### config.mk
export PLATFORM = asap7
export DESIGN_NAME = wb_writer_flat
export DESIGN_NICKNAME = d
export VERILOG_FILES = /design/src/rtl/wb_writer_pkg.sv /design/src/rtl/wb_writer_if.sv /design/src/rtl/wb_pending_buf.sv /design/src/rtl/wb_writer.sv /design/src/flat_wrapper.sv
export SDC_FILE = /design/constraint.sdc
export NUM_CORES = 1
export LEC_CHECK = 0
export BUFFER_PORTS_ARGS = -buffer_cell BUFx2_ASAP7_75t_R
export CORE_UTILIZATION = 43
export CORNER = TC
export DETAILED_ROUTE_END_ITERATION = 7
export PLACE_DENSITY = 0.78
export SYNTH_ARGS = -nofsm -noshare
export SYNTH_HDL_FRONTEND = slang
export SYNTH_SLANG_ARGS = --single-unit
### constraint.sdc
# times in ps, capacitances in fF
create_clock -name clk -period 200 [get_ports clk]
set_input_delay 10 -clock clk [delete_from_list [all_inputs] [get_ports clk]]
set_output_delay 10 -clock clk [all_outputs]
set_load 2 [all_outputs]
### src/rtl/wb_writer_pkg.sv
// Shared writeback-stage definitions: result-source codes, default widths and the entry type
// used by both the MEM/WB register and the long-op pending buffer.
package wb_writer_pkg;

  localparam int unsigned XLEN_DEF = 32;
  localparam int unsigned REGW_DEF = 5;

  localparam logic [1:0] RES_ALU  = 2'b00;
  localparam logic [1:0] RES_LOAD = 2'b01;
  localparam logic [1:0] RES_PC4  = 2'b10;

  typedef struct packed {
    logic                valid;
    logic [REGW_DEF-1:0] rd;
    logic [XLEN_DEF-1:0] data;
  } wb_entry_t;

endpackage

### src/rtl/wb_writer_if.sv
// MEM-stage inputs, long-op handshake, register-file write port and hazard/forwarding outputs.
interface wb_writer_if #(
  parameter int unsigned XLEN = 32,
  parameter int unsigned REGW = 5
);
  logic            flush;
  logic            mem_valid;
  logic            mem_reg_write;
  logic [REGW-1:0] mem_rd;
  logic [1:0]      mem_result_src;
  logic [XLEN-1:0] mem_alu_result;
  logic [XLEN-1:0] mem_read_data;
  logic [XLEN-1:0] mem_pc_plus4;
  logic            lo_valid;
  logic [REGW-1:0] lo_rd;
  logic [XLEN-1:0] lo_data;
  logic            lo_ready;
  logic            WE3;
  logic [REGW-1:0] A3;
  logic [XLEN-1:0] WD3;
  logic            fwd_valid;
  logic [REGW-1:0] fwd_rd;
  logic [XLEN-1:0] fwd_data;
  logic            pend_valid;
  logic [REGW-1:0] pend_rd;

  modport master (
    output flush, mem_valid, mem_reg_write, mem_rd, mem_result_src, mem_alu_result,
           mem_read_data, mem_pc_plus4, lo_valid, lo_rd, lo_data,
    input  lo_ready, WE3, A3, WD3, fwd_valid, fwd_rd, fwd_data, pend_valid, pend_rd
  );

  modport slave (
    input  flush, mem_valid, mem_reg_write, mem_rd, mem_result_src, mem_alu_result,
           mem_read_data, mem_pc_plus4, lo_valid, lo_rd, lo_data,
    output lo_ready, WE3, A3, WD3, fwd_valid, fwd_rd, fwd_data, pend_valid, pend_rd
  );
endinterface

### src/rtl/wb_pending_buf.sv
// One-entry holding buffer for late long-op results; drains into the write port whenever the
// pipeline leaves it free. Results aimed at x0 are accepted and dropped.
module wb_pending_buf
  import wb_writer_pkg::*;
#(
  parameter int unsigned XLEN = XLEN_DEF,
  parameter int unsigned REGW = REGW_DEF
) (
  input  logic            clk,
  input  logic            rst,
  input  logic            lo_valid,
  input  logic [REGW-1:0] lo_rd,
  input  logic [XLEN-1:0] lo_data,
  output logic            lo_ready,
  input  logic            drain_en,
  output wb_entry_t       entry
);

  wb_entry_t buf_q, buf_d;

  // No refill while occupied, so the drain cycle also reports not-ready.
  assign lo_ready = ~buf_q.valid & ~rst;
  assign entry    = buf_q;

  always_comb begin
    buf_d = buf_q;
    if (drain_en) begin
      buf_d.valid = 1'b0;
    end
    if (lo_valid && lo_ready && (lo_rd != '0)) begin
      buf_d.valid = 1'b1;
      buf_d.rd    = lo_rd;
      buf_d.data  = lo_data;
    end
  end

  always_ff @(posedge clk) begin
    if (rst) begin
      buf_q <= '0;
    end else begin
      buf_q <= buf_d;
    end
  end

endmodule

### src/rtl/wb_writer.sv
// Writeback stage: MEM/WB capture with result select, then drives the register-file write port,
// giving the pipeline priority over the pending long-op result.
module wb_writer
  import wb_writer_pkg::*;
#(
  parameter int unsigned XLEN = XLEN_DEF,
  parameter int unsigned REGW = REGW_DEF
) (
  input logic         clk,
  input logic         rst,
  wb_writer_if.slave  bus
);

  wb_entry_t       wb_q, wb_d;
  wb_entry_t       pend;
  logic [XLEN-1:0] result;

  always_comb begin
    case (bus.mem_result_src)
      RES_LOAD: result = bus.mem_read_data;
      RES_PC4:  result = bus.mem_pc_plus4;
      default:  result = bus.mem_alu_result;
    endcase
  end

  always_comb begin
    wb_d.valid = bus.mem_valid & bus.mem_reg_write & (bus.mem_rd != '0) & ~bus.flush;
    wb_d.rd    = bus.mem_rd;
    wb_d.data  = result;
  end

  always_ff @(posedge clk) begin
    if (rst) begin
      wb_q <= '0;
    end else begin
      wb_q <= wb_d;
    end
  end

  wb_pending_buf #(
    .XLEN (XLEN),
    .REGW (REGW)
  ) u_pend (
    .clk      (clk),
    .rst      (rst),
    .lo_valid (bus.lo_valid),
    .lo_rd    (bus.lo_rd),
    .lo_data  (bus.lo_data),
    .lo_ready (bus.lo_ready),
    .drain_en (~wb_q.valid),
    .entry    (pend)
  );

  // Both sources exclude rd==0 on entry, so x0 is never written.
  always_comb begin
    bus.WE3 = 1'b0;
    bus.A3  = '0;
    bus.WD3 = '0;
    if (wb_q.valid) begin
      bus.WE3 = 1'b1;
      bus.A3  = wb_q.rd;
      bus.WD3 = wb_q.data;
    end else if (pend.valid) begin
      bus.WE3 = 1'b1;
      bus.A3  = pend.rd;
      bus.WD3 = pend.data;
    end
  end

  assign bus.fwd_valid  = bus.WE3;
  assign bus.fwd_rd     = bus.A3;
  assign bus.fwd_data   = bus.WD3;
  assign bus.pend_valid = pend.valid;
  assign bus.pend_rd    = pend.valid ? pend.rd : '0;

endmodule

### src/flat_wrapper.sv
// flat-port wrapper written by rule: the top's interface ports become plain ports
module wb_writer_flat import wb_writer_pkg::*;
#(
  parameter int unsigned XLEN = XLEN_DEF,
  parameter int unsigned REGW = REGW_DEF
)
  (clk, rst, bus_flush, bus_mem_valid, bus_mem_reg_write, bus_mem_rd, bus_mem_result_src, bus_mem_alu_result, bus_mem_read_data, bus_mem_pc_plus4, bus_lo_valid, bus_lo_rd, bus_lo_data, bus_lo_ready, bus_WE3, bus_A3, bus_WD3, bus_fwd_valid, bus_fwd_rd, bus_fwd_data, bus_pend_valid, bus_pend_rd);
  wb_writer_if #(.XLEN(XLEN), .REGW(REGW)) bus_i ();
  input logic clk;
  input logic rst;
  input wire logic [$bits(bus_i.flush)-1:0] bus_flush;
  input wire logic [$bits(bus_i.mem_valid)-1:0] bus_mem_valid;
  input wire logic [$bits(bus_i.mem_reg_write)-1:0] bus_mem_reg_write;
  input wire logic [$bits(bus_i.mem_rd)-1:0] bus_mem_rd;
  input wire logic [$bits(bus_i.mem_result_src)-1:0] bus_mem_result_src;
  input wire logic [$bits(bus_i.mem_alu_result)-1:0] bus_mem_alu_result;
  input wire logic [$bits(bus_i.mem_read_data)-1:0] bus_mem_read_data;
  input wire logic [$bits(bus_i.mem_pc_plus4)-1:0] bus_mem_pc_plus4;
  input wire logic [$bits(bus_i.lo_valid)-1:0] bus_lo_valid;
  input wire logic [$bits(bus_i.lo_rd)-1:0] bus_lo_rd;
  input wire logic [$bits(bus_i.lo_data)-1:0] bus_lo_data;
  output wire logic [$bits(bus_i.lo_ready)-1:0] bus_lo_ready;
  output wire logic [$bits(bus_i.WE3)-1:0] bus_WE3;
  output wire logic [$bits(bus_i.A3)-1:0] bus_A3;
  output wire logic [$bits(bus_i.WD3)-1:0] bus_WD3;
  output wire logic [$bits(bus_i.fwd_valid)-1:0] bus_fwd_valid;
  output wire logic [$bits(bus_i.fwd_rd)-1:0] bus_fwd_rd;
  output wire logic [$bits(bus_i.fwd_data)-1:0] bus_fwd_data;
  output wire logic [$bits(bus_i.pend_valid)-1:0] bus_pend_valid;
  output wire logic [$bits(bus_i.pend_rd)-1:0] bus_pend_rd;
  assign bus_i.flush = bus_flush;
  assign bus_i.mem_valid = bus_mem_valid;
  assign bus_i.mem_reg_write = bus_mem_reg_write;
  assign bus_i.mem_rd = bus_mem_rd;
  assign bus_i.mem_result_src = bus_mem_result_src;
  assign bus_i.mem_alu_result = bus_mem_alu_result;
  assign bus_i.mem_read_data = bus_mem_read_data;
  assign bus_i.mem_pc_plus4 = bus_mem_pc_plus4;
  assign bus_i.lo_valid = bus_lo_valid;
  assign bus_i.lo_rd = bus_lo_rd;
  assign bus_i.lo_data = bus_lo_data;
  assign bus_lo_ready = bus_i.lo_ready;
  assign bus_WE3 = bus_i.WE3;
  assign bus_A3 = bus_i.A3;
  assign bus_WD3 = bus_i.WD3;
  assign bus_fwd_valid = bus_i.fwd_valid;
  assign bus_fwd_rd = bus_i.fwd_rd;
  assign bus_fwd_data = bus_i.fwd_data;
  assign bus_pend_valid = bus_i.pend_valid;
  assign bus_pend_rd = bus_i.pend_rd;
  wb_writer #(.XLEN(XLEN), .REGW(REGW)) u_core (.clk(clk), .rst(rst), .bus(bus_i));
endmodule
* Word level (Yosys, flattened, before mapping) *
Cells that the tools add are included.
W data, S select, Z words.

storage, ports and cells
  logic and storage cells = 29
  bits in registers = 76
  output and inout port bits = 83
  input bits = 146

operators by class
  mux-type cells = 9
  equality and inequality tests = 3
  reductions and logical operators = 4
  bitwise gates (word level) = 7

operators by type and width
  operator              number
  $mux W32              2
  $pmux W32 S2          1
  $mux W38              1
  $mux W5               2
  $reduce_bool A5 Y1    2
  $and A1 B1 Y1         4
  $mux W1               3
  $not A1 Y1            3
  $eq A2 B1 Y1 const B  1
  $eq A2 B2 Y1 const B  1
  $logic_and A1 B1 Y1   2
  $ne A2 B2 Y1 const B  1

* Longest topological paths before layout *
Gate-level depths: netlist (run 1).

  depth after elaboration = 5
  depth in mapped cells = 7
  depth with buffers taken out = 4

* By module *
Synthesis (run 1) repeated with hierarchy kept, for this count alone.

second synthesis, totals
  cells, all modules = 526
  area, all modules = 62.723 sq um

modules (own cells, without submodules)
  module          times used  cells an instance  area an instance (sq um)
  wb_writer       1           357                40.591
  wb_pending_buf  1           169                22.132

* Worst setup path after synthesis (run 1) *
No wires, ideal clock.

  path type = flip-flop to output port
  from = reg u_core.wb_q[37] in the netlist's numbering
  to = out bus_fwd_data[20]
  data arrival time = 222.7 ps
  required time = 190.0 ps
  path slack = -32.7 ps
  cell stages (with the launch flop) = 7
  cell sequence = DFFHQNx1 > BUFx2 > INVx1 > BUFx2 > OR3x1 > OAI21x1 > BUFx2

between the ends
  word-level cells in the longest chain between the ends = 1

RTL lines
  element                   RTL line            text
  start: declaration        wb_writer.sv:14     wb_entry_t wb_q, wb_d;
  start signal: assignment  wb_writer.sv:36     wb_q <= wb_d;
  $mux W32                  wb_writer.sv:59     if (wb_q.valid) begin
  end: declaration          flat_wrapper.sv:28  output wire logic [$bits(bus_i.fwd_data)-1:0] bus_fwd_data;

Every way passes these cells.

* Worst setup path after layout (run 1) *
  from = reg u_core.u_pend.buf_q, in the netlist u_core.u_pend.entry[37]
  to = out bus_fwd_data[28]

between the ends
  word-level cells in the longest chain between the ends = 2

RTL lines
  element                   RTL line              text
  start: declaration        wb_pending_buf.sv:19  wb_entry_t buf_q, buf_d;
  start signal: assignment  wb_pending_buf.sv:41  buf_q <= buf_d;
  $mux W32                  wb_writer.sv:63       end else if (pend.valid) begin
  $mux W32                  wb_writer.sv:59

Every way passes these cells.

==> results of run 1 <==
==> routing by layer <==
layer  wire, um  GRT usage, %
M3         1004         24.99
M6            0             0
M5          141         5.857
M2          589         22.01
M7            0             0
M4          200         4.658
==> final cells by class <==
type,count,area [um2],area share (%)
clock buffer,11,1.239,1.281
clock inverter,5,0.4082,0.4221
inverter,9,0.5249,0.5427
multi-input combinational,257,32.15,33.24
sequential,76,22.18,22.93
tap,84,2.449,2.533
timing repair buffer,454,37.70,38.99
timing repair inverter,1,0.05832,0.06030
==> report_power, final <==
group	internal, mW	switching, mW	total [mW]	leakage [nW]
combinational	0.204	0.137	0.340	77.4
sequential	0.488	0.0304	0.518	17.2
clock	0.123	0.171	0.294	1.98
==> worst paths after layout <==
check / start / to
setup / recovery: u_core.u_pend.entry[37] / bus_fwd_data[28]
hold / removal: bus_mem_read_data[12] / u_core.wb_q[12]
setup reg to reg: u_core.u_pend.entry[37] / u_core.u_pend.entry[9]
hold reg to reg: u_core.u_pend.entry[36] / u_core.u_pend.entry[36]
==> state kept, by name (all words and copies together) (netlist names) <==
| signal | flops |
|---|---|
| u_core.u_pend.entry | 38 |
| u_core.wb_q | 38 |
==> cell usage after synthesis, types with 2 or more instances <==
library cell           n
NOR2x1_ASAP7_75t_R    12
OA211x2_ASAP7_75t_R    2
OR3x1_ASAP7_75t_R     18
NOR3x1_ASAP7_75t_R    34
AND2x2_ASAP7_75t_R    39
NAND2x1_ASAP7_75t_R    5
BUFx2_ASAP7_75t_R     62
BUFx6f_ASAP7_75t_R     3
AND3x1_ASAP7_75t_R     2
AO21x1_ASAP7_75t_R    22
DFFHQNx1_ASAP7_75t_R  76
BUFx12f_ASAP7_75t_R    4
OAI21x1_ASAP7_75t_R   18
OA21x2_ASAP7_75t_R    32
BUFx5_ASAP7_75t_R      2
AO21x2_ASAP7_75t_R    19
AO32x1_ASAP7_75t_R     2
OR5x1_ASAP7_75t_R      2
OAI22x1_ASAP7_75t_R   14
AO22x1_ASAP7_75t_R    31
INVx1_ASAP7_75t_R      8
==> critical path: cells and delay by family, from the launching register on <==
| family | cells | cell delay, ps |
|---|---|---|
| compound gates | 1 | 14 |
| buf+inv | 3 | 75 |
| flops | 1 | 60 |
| simple gates | 1 | 33 |
==> cells by family (layout without fill, tap and decap cells) <==
family                 count (synthesis)  count (layout)  share of synthesized area (%)
AND/OR/NAND/NOR                      115             115                          21.90
XOR/XNOR                               1               1                         0.2776
buffers and inverters                 82             480                          11.91
flip-flops                            76              76                          38.35
AO/OA/AOI/OAI                        141             141                          27.55
==> what timing repair did <==
item | CTS | global route
pin swaps | 18 | 20
setup buffers | 6 | 1
cloned | 10 | 1
resized for setup | 108 | 24
hold buffers | 142 | 49
setup endpoints to repair | 112 | 117
endpoints found under the hold margin | 76 | 39
==> through the flow <==
| stage | util (%) | power, mW | instance area [um2] | TNS (ps) |
|---|---|---|---|---|
| after global routing | 73.80 | 1.180 | 96.71 | -5155 |
| after detailed placement | 55.49 | 0.7491 | 72.71 | -735.3 |
| final | 73.80 | 1.153 | 96.71 | -4280 |
| after CTS | 69.27 | 1.109 | 90.78 | -4126 |
| after global placement | 55.49 | 0.7462 | 72.71 | -621.9 |
| after floorplan | - | 0.6816 | 58.12 | -20.11 |
==> flow_summary.yaml, run 1 <==
status:
  run_status: "finished with violations"
  failed_checks: "setup timing"
logic_synthesis:
  yosysSeqAreaShare_pct: 38.35
  postSynthAreaPerCell_um2: 0.1392
  number_of_cells_produced_by_synthesis: 415
  postSynth.topFlopCell: "DFFHQNx1_ASAP7_75t_R"
  synth-seq-cells: 76
  synthTopCellsByArea: "DFFHQNx1_ASAP7_75t_R, NOR3x1_ASAP7_75t_R, BUFx2_ASAP7_75t_R, AO22x1_ASAP7_75t_R, AND2x2_ASAP7_75t_R"
  area_share_of_the_largest_cell_type_after_synthesis_pct: 38.35
  asyncSetResetFlopFracSynth_pct: 0
  yosys_warnings: 1
  leading_area_contributor_after_synthesis: "DFFHQNx1_ASAP7_75t_R"
  synthesis.nets: 561
  post_synth_num_cell_types: 29
  synth.cell_area_um2: 57.78
clock_tree:
  insertion_delay_ps: 63
  clock-root-buffer: "BUFx4_ASAP7_75t_R"
  cts.clk_slew.worst_paths_ps: 28
  cts_max_level: 3
  tritoncts.num_buffers: 9
  cts_tree: "built"
  clkSinkCount: 76
  cts-root-to-sink-buffers: 2
power_and_ir_drop:
  power_density_mw_per_mm2: 11920
  p_leak_nw: 96.56
  irDropWorstVdd_v: 0.005148
detailed_routing:
  drt-pass1-iter-count: 4
  ant_nets: 0
  wire_per_inst_um: 2.159
  viasPerCell: 6.427
  via_count: 5765
  drt_drc_violations_left: 0
  drt-initial-drc-count: 70
  routed_wl_um: 1937
sta:
  timing.final.crit_share_pct: 127.9
  timing.final.crit_period_ps: 255.8
  fin_hold_ws_ps: 1.496
  worst_clock_skew_ps: 3.342
  grt_setup_unrepaired: "yes"
  setup_slack_ps: -55.80
  final_max_slew_viol_count: 0
  achievable-frequency_mhz: 3909
  setup_violations: 105
  finalHoldViolCount: 0
  timing.max_slew.rel_slack_pct: 15.29
  max_slew.worst_pin.slew_ps: 271.1
die:
  start_util_pct: 44.09
  num_io_pins: 229
  design.core.area_um2: 131.0
  die_height_um: 13.59
  rows: 42
  fp.dieW_um: 13.59
  die_area_um2: 184.7
global_routing:
  track_usage_pct: 11.78
  grt_pass1_wl_um: 2720
  grt_max_degree: 44
  first_global_vias: 5597
  grt_overflow_total: 0
worst_setup_path:
  reg2reg_setup_slack_ps: -15
  crit_path_frequent_cell: "BUFx6f_ASAP7_75t_R"
  cpPeakStageDelay_ps: 60
  end_kind: "output port"
  setup.worst_path.start_class: "flip-flop"
  critical_path.cell_chain: "BUFx6f -> BUFx6f -> OR3x1 -> OAI21x1 -> BUFx3"
  cp_arrival_ps: 246
  crit_path_top_delay_cell: "DFFHQNx1_ASAP7_75t_R"
  required_time_of_the_worst_setup_path_ps: 190
  criticalPathCategory: "flip-flop to output port"
  worst-r2r-cell-count: 5
  timing.critical_path.fanout_max: 9
cells_and_area:
  design.final.nets: 954
  area.growth.synth_to_final_pct: 67.37
  stdcell_count: 897
  layout_commonest_cell: "BUFx2_ASAP7_75t_R"
  most_frequent_cells_in_the_layout: "BUFx2_ASAP7_75t_R, BUFx3_ASAP7_75t_R, DFFHQNx1_ASAP7_75t_R"
  antennaDiodeCount: 0
  filler_cell_count: 513
  drive_gt1_share_pct: 73.31
placement:
  hpwl_after_detailed_placement_um: 1155
  place_congestion: 0.5745
  place.port_buffers: 228
  place_ws_ps: -24.49
  placed_cells_incl_taps: 672
job:
  maxCapViolations: 0
hold_path:
  hold_depth: 4
  holdCritPathClass: "primary input to flip-flop"
Power figures use the tool's default switching activity.
==> inputs of run 2 (changes only) <==
--- a/config.mk
+++ b/config.mk
@@ -6,10 +6,12 @@
 export NUM_CORES = 1
 export LEC_CHECK = 0
 export BUFFER_PORTS_ARGS = -buffer_cell BUFx2_ASAP7_75t_R
-export CORE_UTILIZATION = 43
+export CELL_PAD_IN_SITES_DETAIL_PLACEMENT = 0
+export CELL_PAD_IN_SITES_GLOBAL_PLACEMENT = 1
+export CORE_UTILIZATION = 32
 export CORNER = TC
 export DETAILED_ROUTE_END_ITERATION = 7
-export PLACE_DENSITY = 0.78
+export PLACE_DENSITY_LB_ADDON = 0.1
 export SYNTH_ARGS = -nofsm -noshare
 export SYNTH_HDL_FRONTEND = slang
 export SYNTH_SLANG_ARGS = --single-unit
==> flow_summary.yaml, run 2 (synthesized netlist as in run 1, its figures left out) <==
placement:
  place.port_buffers: 228
  hpwl_after_detailed_placement_um: 1169
  place_congestion: 0.5358
worst_setup_path:
  timing.critical_path.fanout_max: 27
  required_time_of_the_worst_setup_path_ps: 190
  end_kind: "output port"
  criticalPathCategory: "flip-flop to output port"
  cp_arrival_ps: 249
  setup.worst_path.start_class: "flip-flop"
clock_tree:
  cts-root-to-sink-buffers: 2
  cts_tree: "built"
  cts_max_level: 3
  insertion_delay_ps: 63
  cts.clk_slew.worst_paths_ps: 23
  clkSinkCount: 76
  tritoncts.num_buffers: 9
  clock-root-buffer: "BUFx4_ASAP7_75t_R"
cells_and_area:
  area.growth.synth_to_final_pct: 71.26
  drive_gt1_share_pct: 74.76
  most_frequent_cells_in_the_layout: "BUFx2_ASAP7_75t_R, DFFHQNx1_ASAP7_75t_R, BUFx3_ASAP7_75t_R"
  filler_cell_count: 951
  antennaDiodeCount: 0
  layout_commonest_cell: "BUFx2_ASAP7_75t_R"
  design.final.nets: 977
sta:
  worst_clock_skew_ps: 3.467
  finalHoldViolCount: 0
  max_slew.worst_pin.slew_ps: 160.7
  timing.final.crit_share_pct: 129.4
  fin_hold_ws_ps: 4.440
  setup_slack_ps: -58.88
  timing.max_slew.rel_slack_pct: 49.77
  setup_violations: 116
  final_max_slew_viol_count: 0
  grt_setup_unrepaired: "yes"
  achievable-frequency_mhz: 3863
  timing.final.crit_period_ps: 258.9
die:
  num_io_pins: 229
  die_height_um: 15.44
  rows: 49
  fp.dieW_um: 15.44
  die_area_um2: 238.3
  start_util_pct: 32.61
  design.core.area_um2: 177.2
detailed_routing:
  m2Wirelength_um: 592
  viasPerCell: 5.887
  drt-initial-drc-count: 50
  routed_wl_um: 1697
  via_count: 5498
  wire_length_on_m4_um: 121
  wire_per_inst_um: 1.817
  ant_nets: 0
  dr_wl_m3_um: 839
  drt-pass1-iter-count: 3
  drt_drc_violations_left: 0
global_routing:
  first_global_vias: 5632
  grt_max_degree: 44
  track_usage_pct: 8.470
  grt_pass1_wl_um: 2587
  grt_overflow_total: 0
power_and_ir_drop:
  p_leak_nw: 96.70
  fin_total_pwr_mw: 1.154
  power_density_mw_per_mm2: 11660
  irDropWorstVdd_v: 0.003421
hold_path:
  holdCritPathClass: "primary input to flip-flop"
status:
  run_status: "finished with violations"
  failed_checks: "setup timing"
job:
  maxCapViolations: 0
[run 2: cell types whose count changed in the layout (fill, tap and decap cells not counted), moves of 3 or more]
| cell | before | now |
|---|---|---|
| BUFx3_ASAP7_75t_R | 78 | 61 |
| NOR3x2_ASAP7_75t_R | 25 | 32 |
| BUFx2_ASAP7_75t_R | 350 | 391 |
| BUFx6f_ASAP7_75t_R | 13 | 17 |
| BUFx16f_ASAP7_75t_R | 3 | 0 |
| NOR3x1_ASAP7_75t_R | 9 | 2 |
| INVx3_ASAP7_75t_R | 5 | 0 |
[run 2: cell type report]
class | count | area [um2] | share of cell area, %
inverter | 9 | 0.4811 | 0.4862
clock buffer | 16 | 1.735 | 1.753
sequential | 76 | 22.18 | 22.41
tap | 98 | 2.858 | 2.888
timing repair buffer | 477 | 38.59 | 39.00
timing repair inverter | 1 | 0.08748 | 0.08840
multi-input combinational | 257 | 33.02 | 33.37
[run 2: timing repair]
item,4_1_cts,5_1_grt
setup buffers,7,1
hold endpoints to repair,76,51
setup endpoints to repair,119,119
pin swaps,13,7
resized for setup,100,39
hold buffers,145,69
cloned,10,1
[run 2: final timing paths]
kind	start	end	slack, ps	cells after the start
setup / recovery	u_core.u_pend.entry[37]	bus_fwd_rd[3]	-59	5
hold / removal	bus_lo_data[6]	u_core.u_pend.entry[6]	4	4
setup reg to reg	u_core.u_pend.entry[37]	u_core.u_pend.entry[7]	-16	5
hold reg to reg	u_core.u_pend.entry[36]	u_core.u_pend.entry[36]	69	2
[run 2: critical path, cell delays in order, from the launching register on]
cell,delay (ps)
DFFHQNx1_ASAP7_75t_R,64
BUFx10_ASAP7_75t_R,36
BUFx3_ASAP7_75t_R,24
NOR2x1_ASAP7_75t_R,12
AO21x1_ASAP7_75t_R,23
BUFx2_ASAP7_75t_R,22
[run 2: report_power, final]
part	internal [mW]	total (mW)	switching, mW
sequential	0.488	0.519	0.0303
combinational	0.204	0.337	0.133
clock	0.148	0.298	0.151
total	0.840	1.15	0.314
[run 2: per-layer routing]
layer	share of wire, %	global-route usage (%)	up-vias
M1	-	-	2227
M2	35	16.01	2823
M3	49	17.41	309
M4	7.1	2.755	139
M5	8.4	5.219	0
M6	0	0	0
M7	0	0	-
[run 2: per-stage QoR]
stage / utilization, % / setup slack (ps) / cells / setup TNS (ps) / area, um2
3_5_place_dp: 41.09 / -25.09 / 685 / -751.2 / 72.80
5_1_grt: 55.85 / -70.60 / 934 / -5628 / 98.95
6_report: 55.85 / -58.88 / 934 / -4505 / 98.95
2_1_floorplan: - / -2.041 / 415 / -20.11 / 58.12
3_3_place_gp: 41.09 / -22.51 / 685 / -698.4 / 72.80
4_1_cts: 51.51 / -62.70 / 863 / -4584 / 91.26
==> inputs of run 3 (changes only) <==
--- a/config.mk
+++ b/config.mk
@@ -8,6 +8,7 @@
 export BUFFER_PORTS_ARGS = -buffer_cell BUFx2_ASAP7_75t_R
 export CELL_PAD_IN_SITES_DETAIL_PLACEMENT = 0
 export CELL_PAD_IN_SITES_GLOBAL_PLACEMENT = 1
+export CORE_MARGIN = 2
 export CORE_UTILIZATION = 32
 export CORNER = TC
 export DETAILED_ROUTE_END_ITERATION = 7
==> flow_summary.yaml, run 3 (synthesized netlist as in run 1, its figures left out) <==
sta:
  finalHoldViolCount: 0
  setup_slack_ps: -59.23
  worst_clock_skew_ps: 2.551
  setup_tns_ps: -4424
  achievable-frequency_mhz: 3858
  timing.max_slew.rel_slack_pct: 17.03
  fin_hold_ws_ps: 3.850
  timing.final.crit_share_pct: 129.6
  max_slew.worst_pin.slew_ps: 265.5
  setup_violations: 110
  grt_setup_unrepaired: "yes"
  timing.final.crit_period_ps: 259.2
  final_max_slew_viol_count: 0
worst_setup_path:
  cpPeakStageDelay_ps: 59
  timing.critical_path.fanout_max: 10
  critPathBufInv: 3
  critical-path-top-delay-family: "buffers and inverters"
  cp_arrival_ps: 249
  crit_path_frequent_cell: "BUFx6f_ASAP7_75t_R"
  setup.worst_path.start_class: "flip-flop"
  required_time_of_the_worst_setup_path_ps: 190
  criticalPathCategory: "flip-flop to output port"
  critical_path.cell_chain: "BUFx6f -> BUFx6f -> OR3x1 -> OAI21x1 -> BUFx3"
  end_kind: "output port"
  crit_path_top_delay_cell: "DFFHQNx1_ASAP7_75t_R"
cells_and_area:
  layout_commonest_cell: "BUFx2_ASAP7_75t_R"
  stdcell_count: 929
  stdcell_area_um2: 99.79
  design.final.nets: 973
  antennaDiodeCount: 0
  most_frequent_cells_in_the_layout: "BUFx2_ASAP7_75t_R, DFFHQNx1_ASAP7_75t_R, BUFx3_ASAP7_75t_R"
  drive_gt1_share_pct: 75.33
  area.growth.synth_to_final_pct: 72.70
  filler_cell_count: 901
detailed_routing:
  drt-initial-drc-count: 60
  wire_length_on_m4_um: 188
  drt-pass1-iter-count: 3
  dr_wl_m3_um: 913
  m2Wirelength_um: 702
  drt_drc_violations_left: 0
  ant_nets: 0
  routed_wl_um: 1957
  wire_per_inst_um: 2.107
  viasPerCell: 5.896
  via_count: 5477
clock_tree:
  insertion_delay_ps: 62
  clock-root-buffer: "BUFx4_ASAP7_75t_R"
  cts-root-to-sink-buffers: 2
  clkSinkCount: 76
  cts.clk_slew.worst_paths_ps: 22
  cts_max_level: 3
  tritoncts.num_buffers: 9
  cts_tree: "built"
die:
  design.core.area_um2: 176.5
  die_height_um: 17.44
  fp.dieW_um: 17.44
  num_io_pins: 229
  start_util_pct: 32.74
  rows: 49
  die_area_um2: 304.0
status:
  run_status: "finished with violations"
  failed_checks: "setup timing"
global_routing:
  grt_max_degree: 44
  track_usage_pct: 7.380
  grt_pass1_wl_um: 2835
  first_global_vias: 5389
  grt_overflow_total: 0
power_and_ir_drop:
  fin_total_pwr_mw: 1.164
  p_leak_nw: 99.23
  power_density_mw_per_mm2: 11660
  irDropWorstVdd_v: 0.003467
job:
  maxCapViolations: 0
placement:
  hpwl_after_detailed_placement_um: 1406
  placed_cells_incl_taps: 690
  placedInstanceArea_um2: 73.47
  place_congestion: 0.5470
  place.port_buffers: 228
hold_path:
  holdCritPathClass: "primary input to flip-flop"
## run 3: changes by cell type in the layout (fill, tap and decap cells not counted), moves of 3 or more
cell and delta:
BUFx2_ASAP7_75t_R -15, BUFx3_ASAP7_75t_R +5, BUFx6f_ASAP7_75t_R +5, NOR2x1_ASAP7_75t_R -5, NOR2x2_ASAP7_75t_R +5, BUFx12f_ASAP7_75t_R -3
## run 3: area by class of cell
type / instances / area [um2] / area share (%)
Timing Repair Buffer: 474 / 39.18 / 39.26
Multi-Input combinational cell: 257 / 33.37 / 33.45
Sequential cell: 76 / 22.18 / 22.22
Tap cell: 98 / 2.858 / 2.864
Clock buffer: 15 / 1.706 / 1.710
Inverter: 9 / 0.4957 / 0.4968
## run 3: power by group
group / leakage [nW] / switching, mW / total [mW] / internal [mW]
combinational: 79.9 / 0.135 / 0.343 / 0.208
clock: 2.10 / 0.150 / 0.301 / 0.150
sequential: 17.2 / 0.0314 / 0.520 / 0.488
total: 99.2 / 0.317 / 1.16 / 0.847
## run 3: worst paths after layout
path,end,slack [ps],depth (start not counted),from
max,bus_WD3[16],-59,5,u_core.u_pend.entry[37]
min,u_core.u_pend.entry[7],4,4,bus_lo_data[7]
max reg2reg,u_core.u_pend.entry[30],-13,5,u_core.u_pend.entry[37]
min reg2reg,u_core.u_pend.entry[15],71,2,u_core.u_pend.entry[15]
## run 3: metrics by stage
stage	util [%]	setup slack, ps
2_1_floorplan	-	-2.041
3_3_place_gp	41.63	-14.43
3_5_place_dp	41.63	-18.35
4_1_cts	51.03	-60.79
5_1_grt	56.55	-71.08
6_report	56.55	-59.23
## run 3: repair_timing
action / in CTS / in global routing
setup endpoints to repair: 102 / 118
gates cloned: 7 / 3
hold buffers: 145 / 60
setup buffers: 10 / 0
hold endpoints to repair: 76 / 51
gates resized for setup: 66 / 84
pin swaps: 14 / 16
## run 3: routing by layer
layer | vias up | GRT usage, %
M1 | 2218 | -
M2 | 2785 | 14.28
M3 | 331 | 14.41
M4 | 141 | 3.638
M5 | 2 | 3.866
M6 | 0 | 0
M7 | - | 0
## run 3: worst min-delay path: stages
cell,delay [ps]
BUFx2_ASAP7_75t_R,15
BUFx2_ASAP7_75t_R,17
BUFx2_ASAP7_75t_R,17
AO21x2_ASAP7_75t_R,22
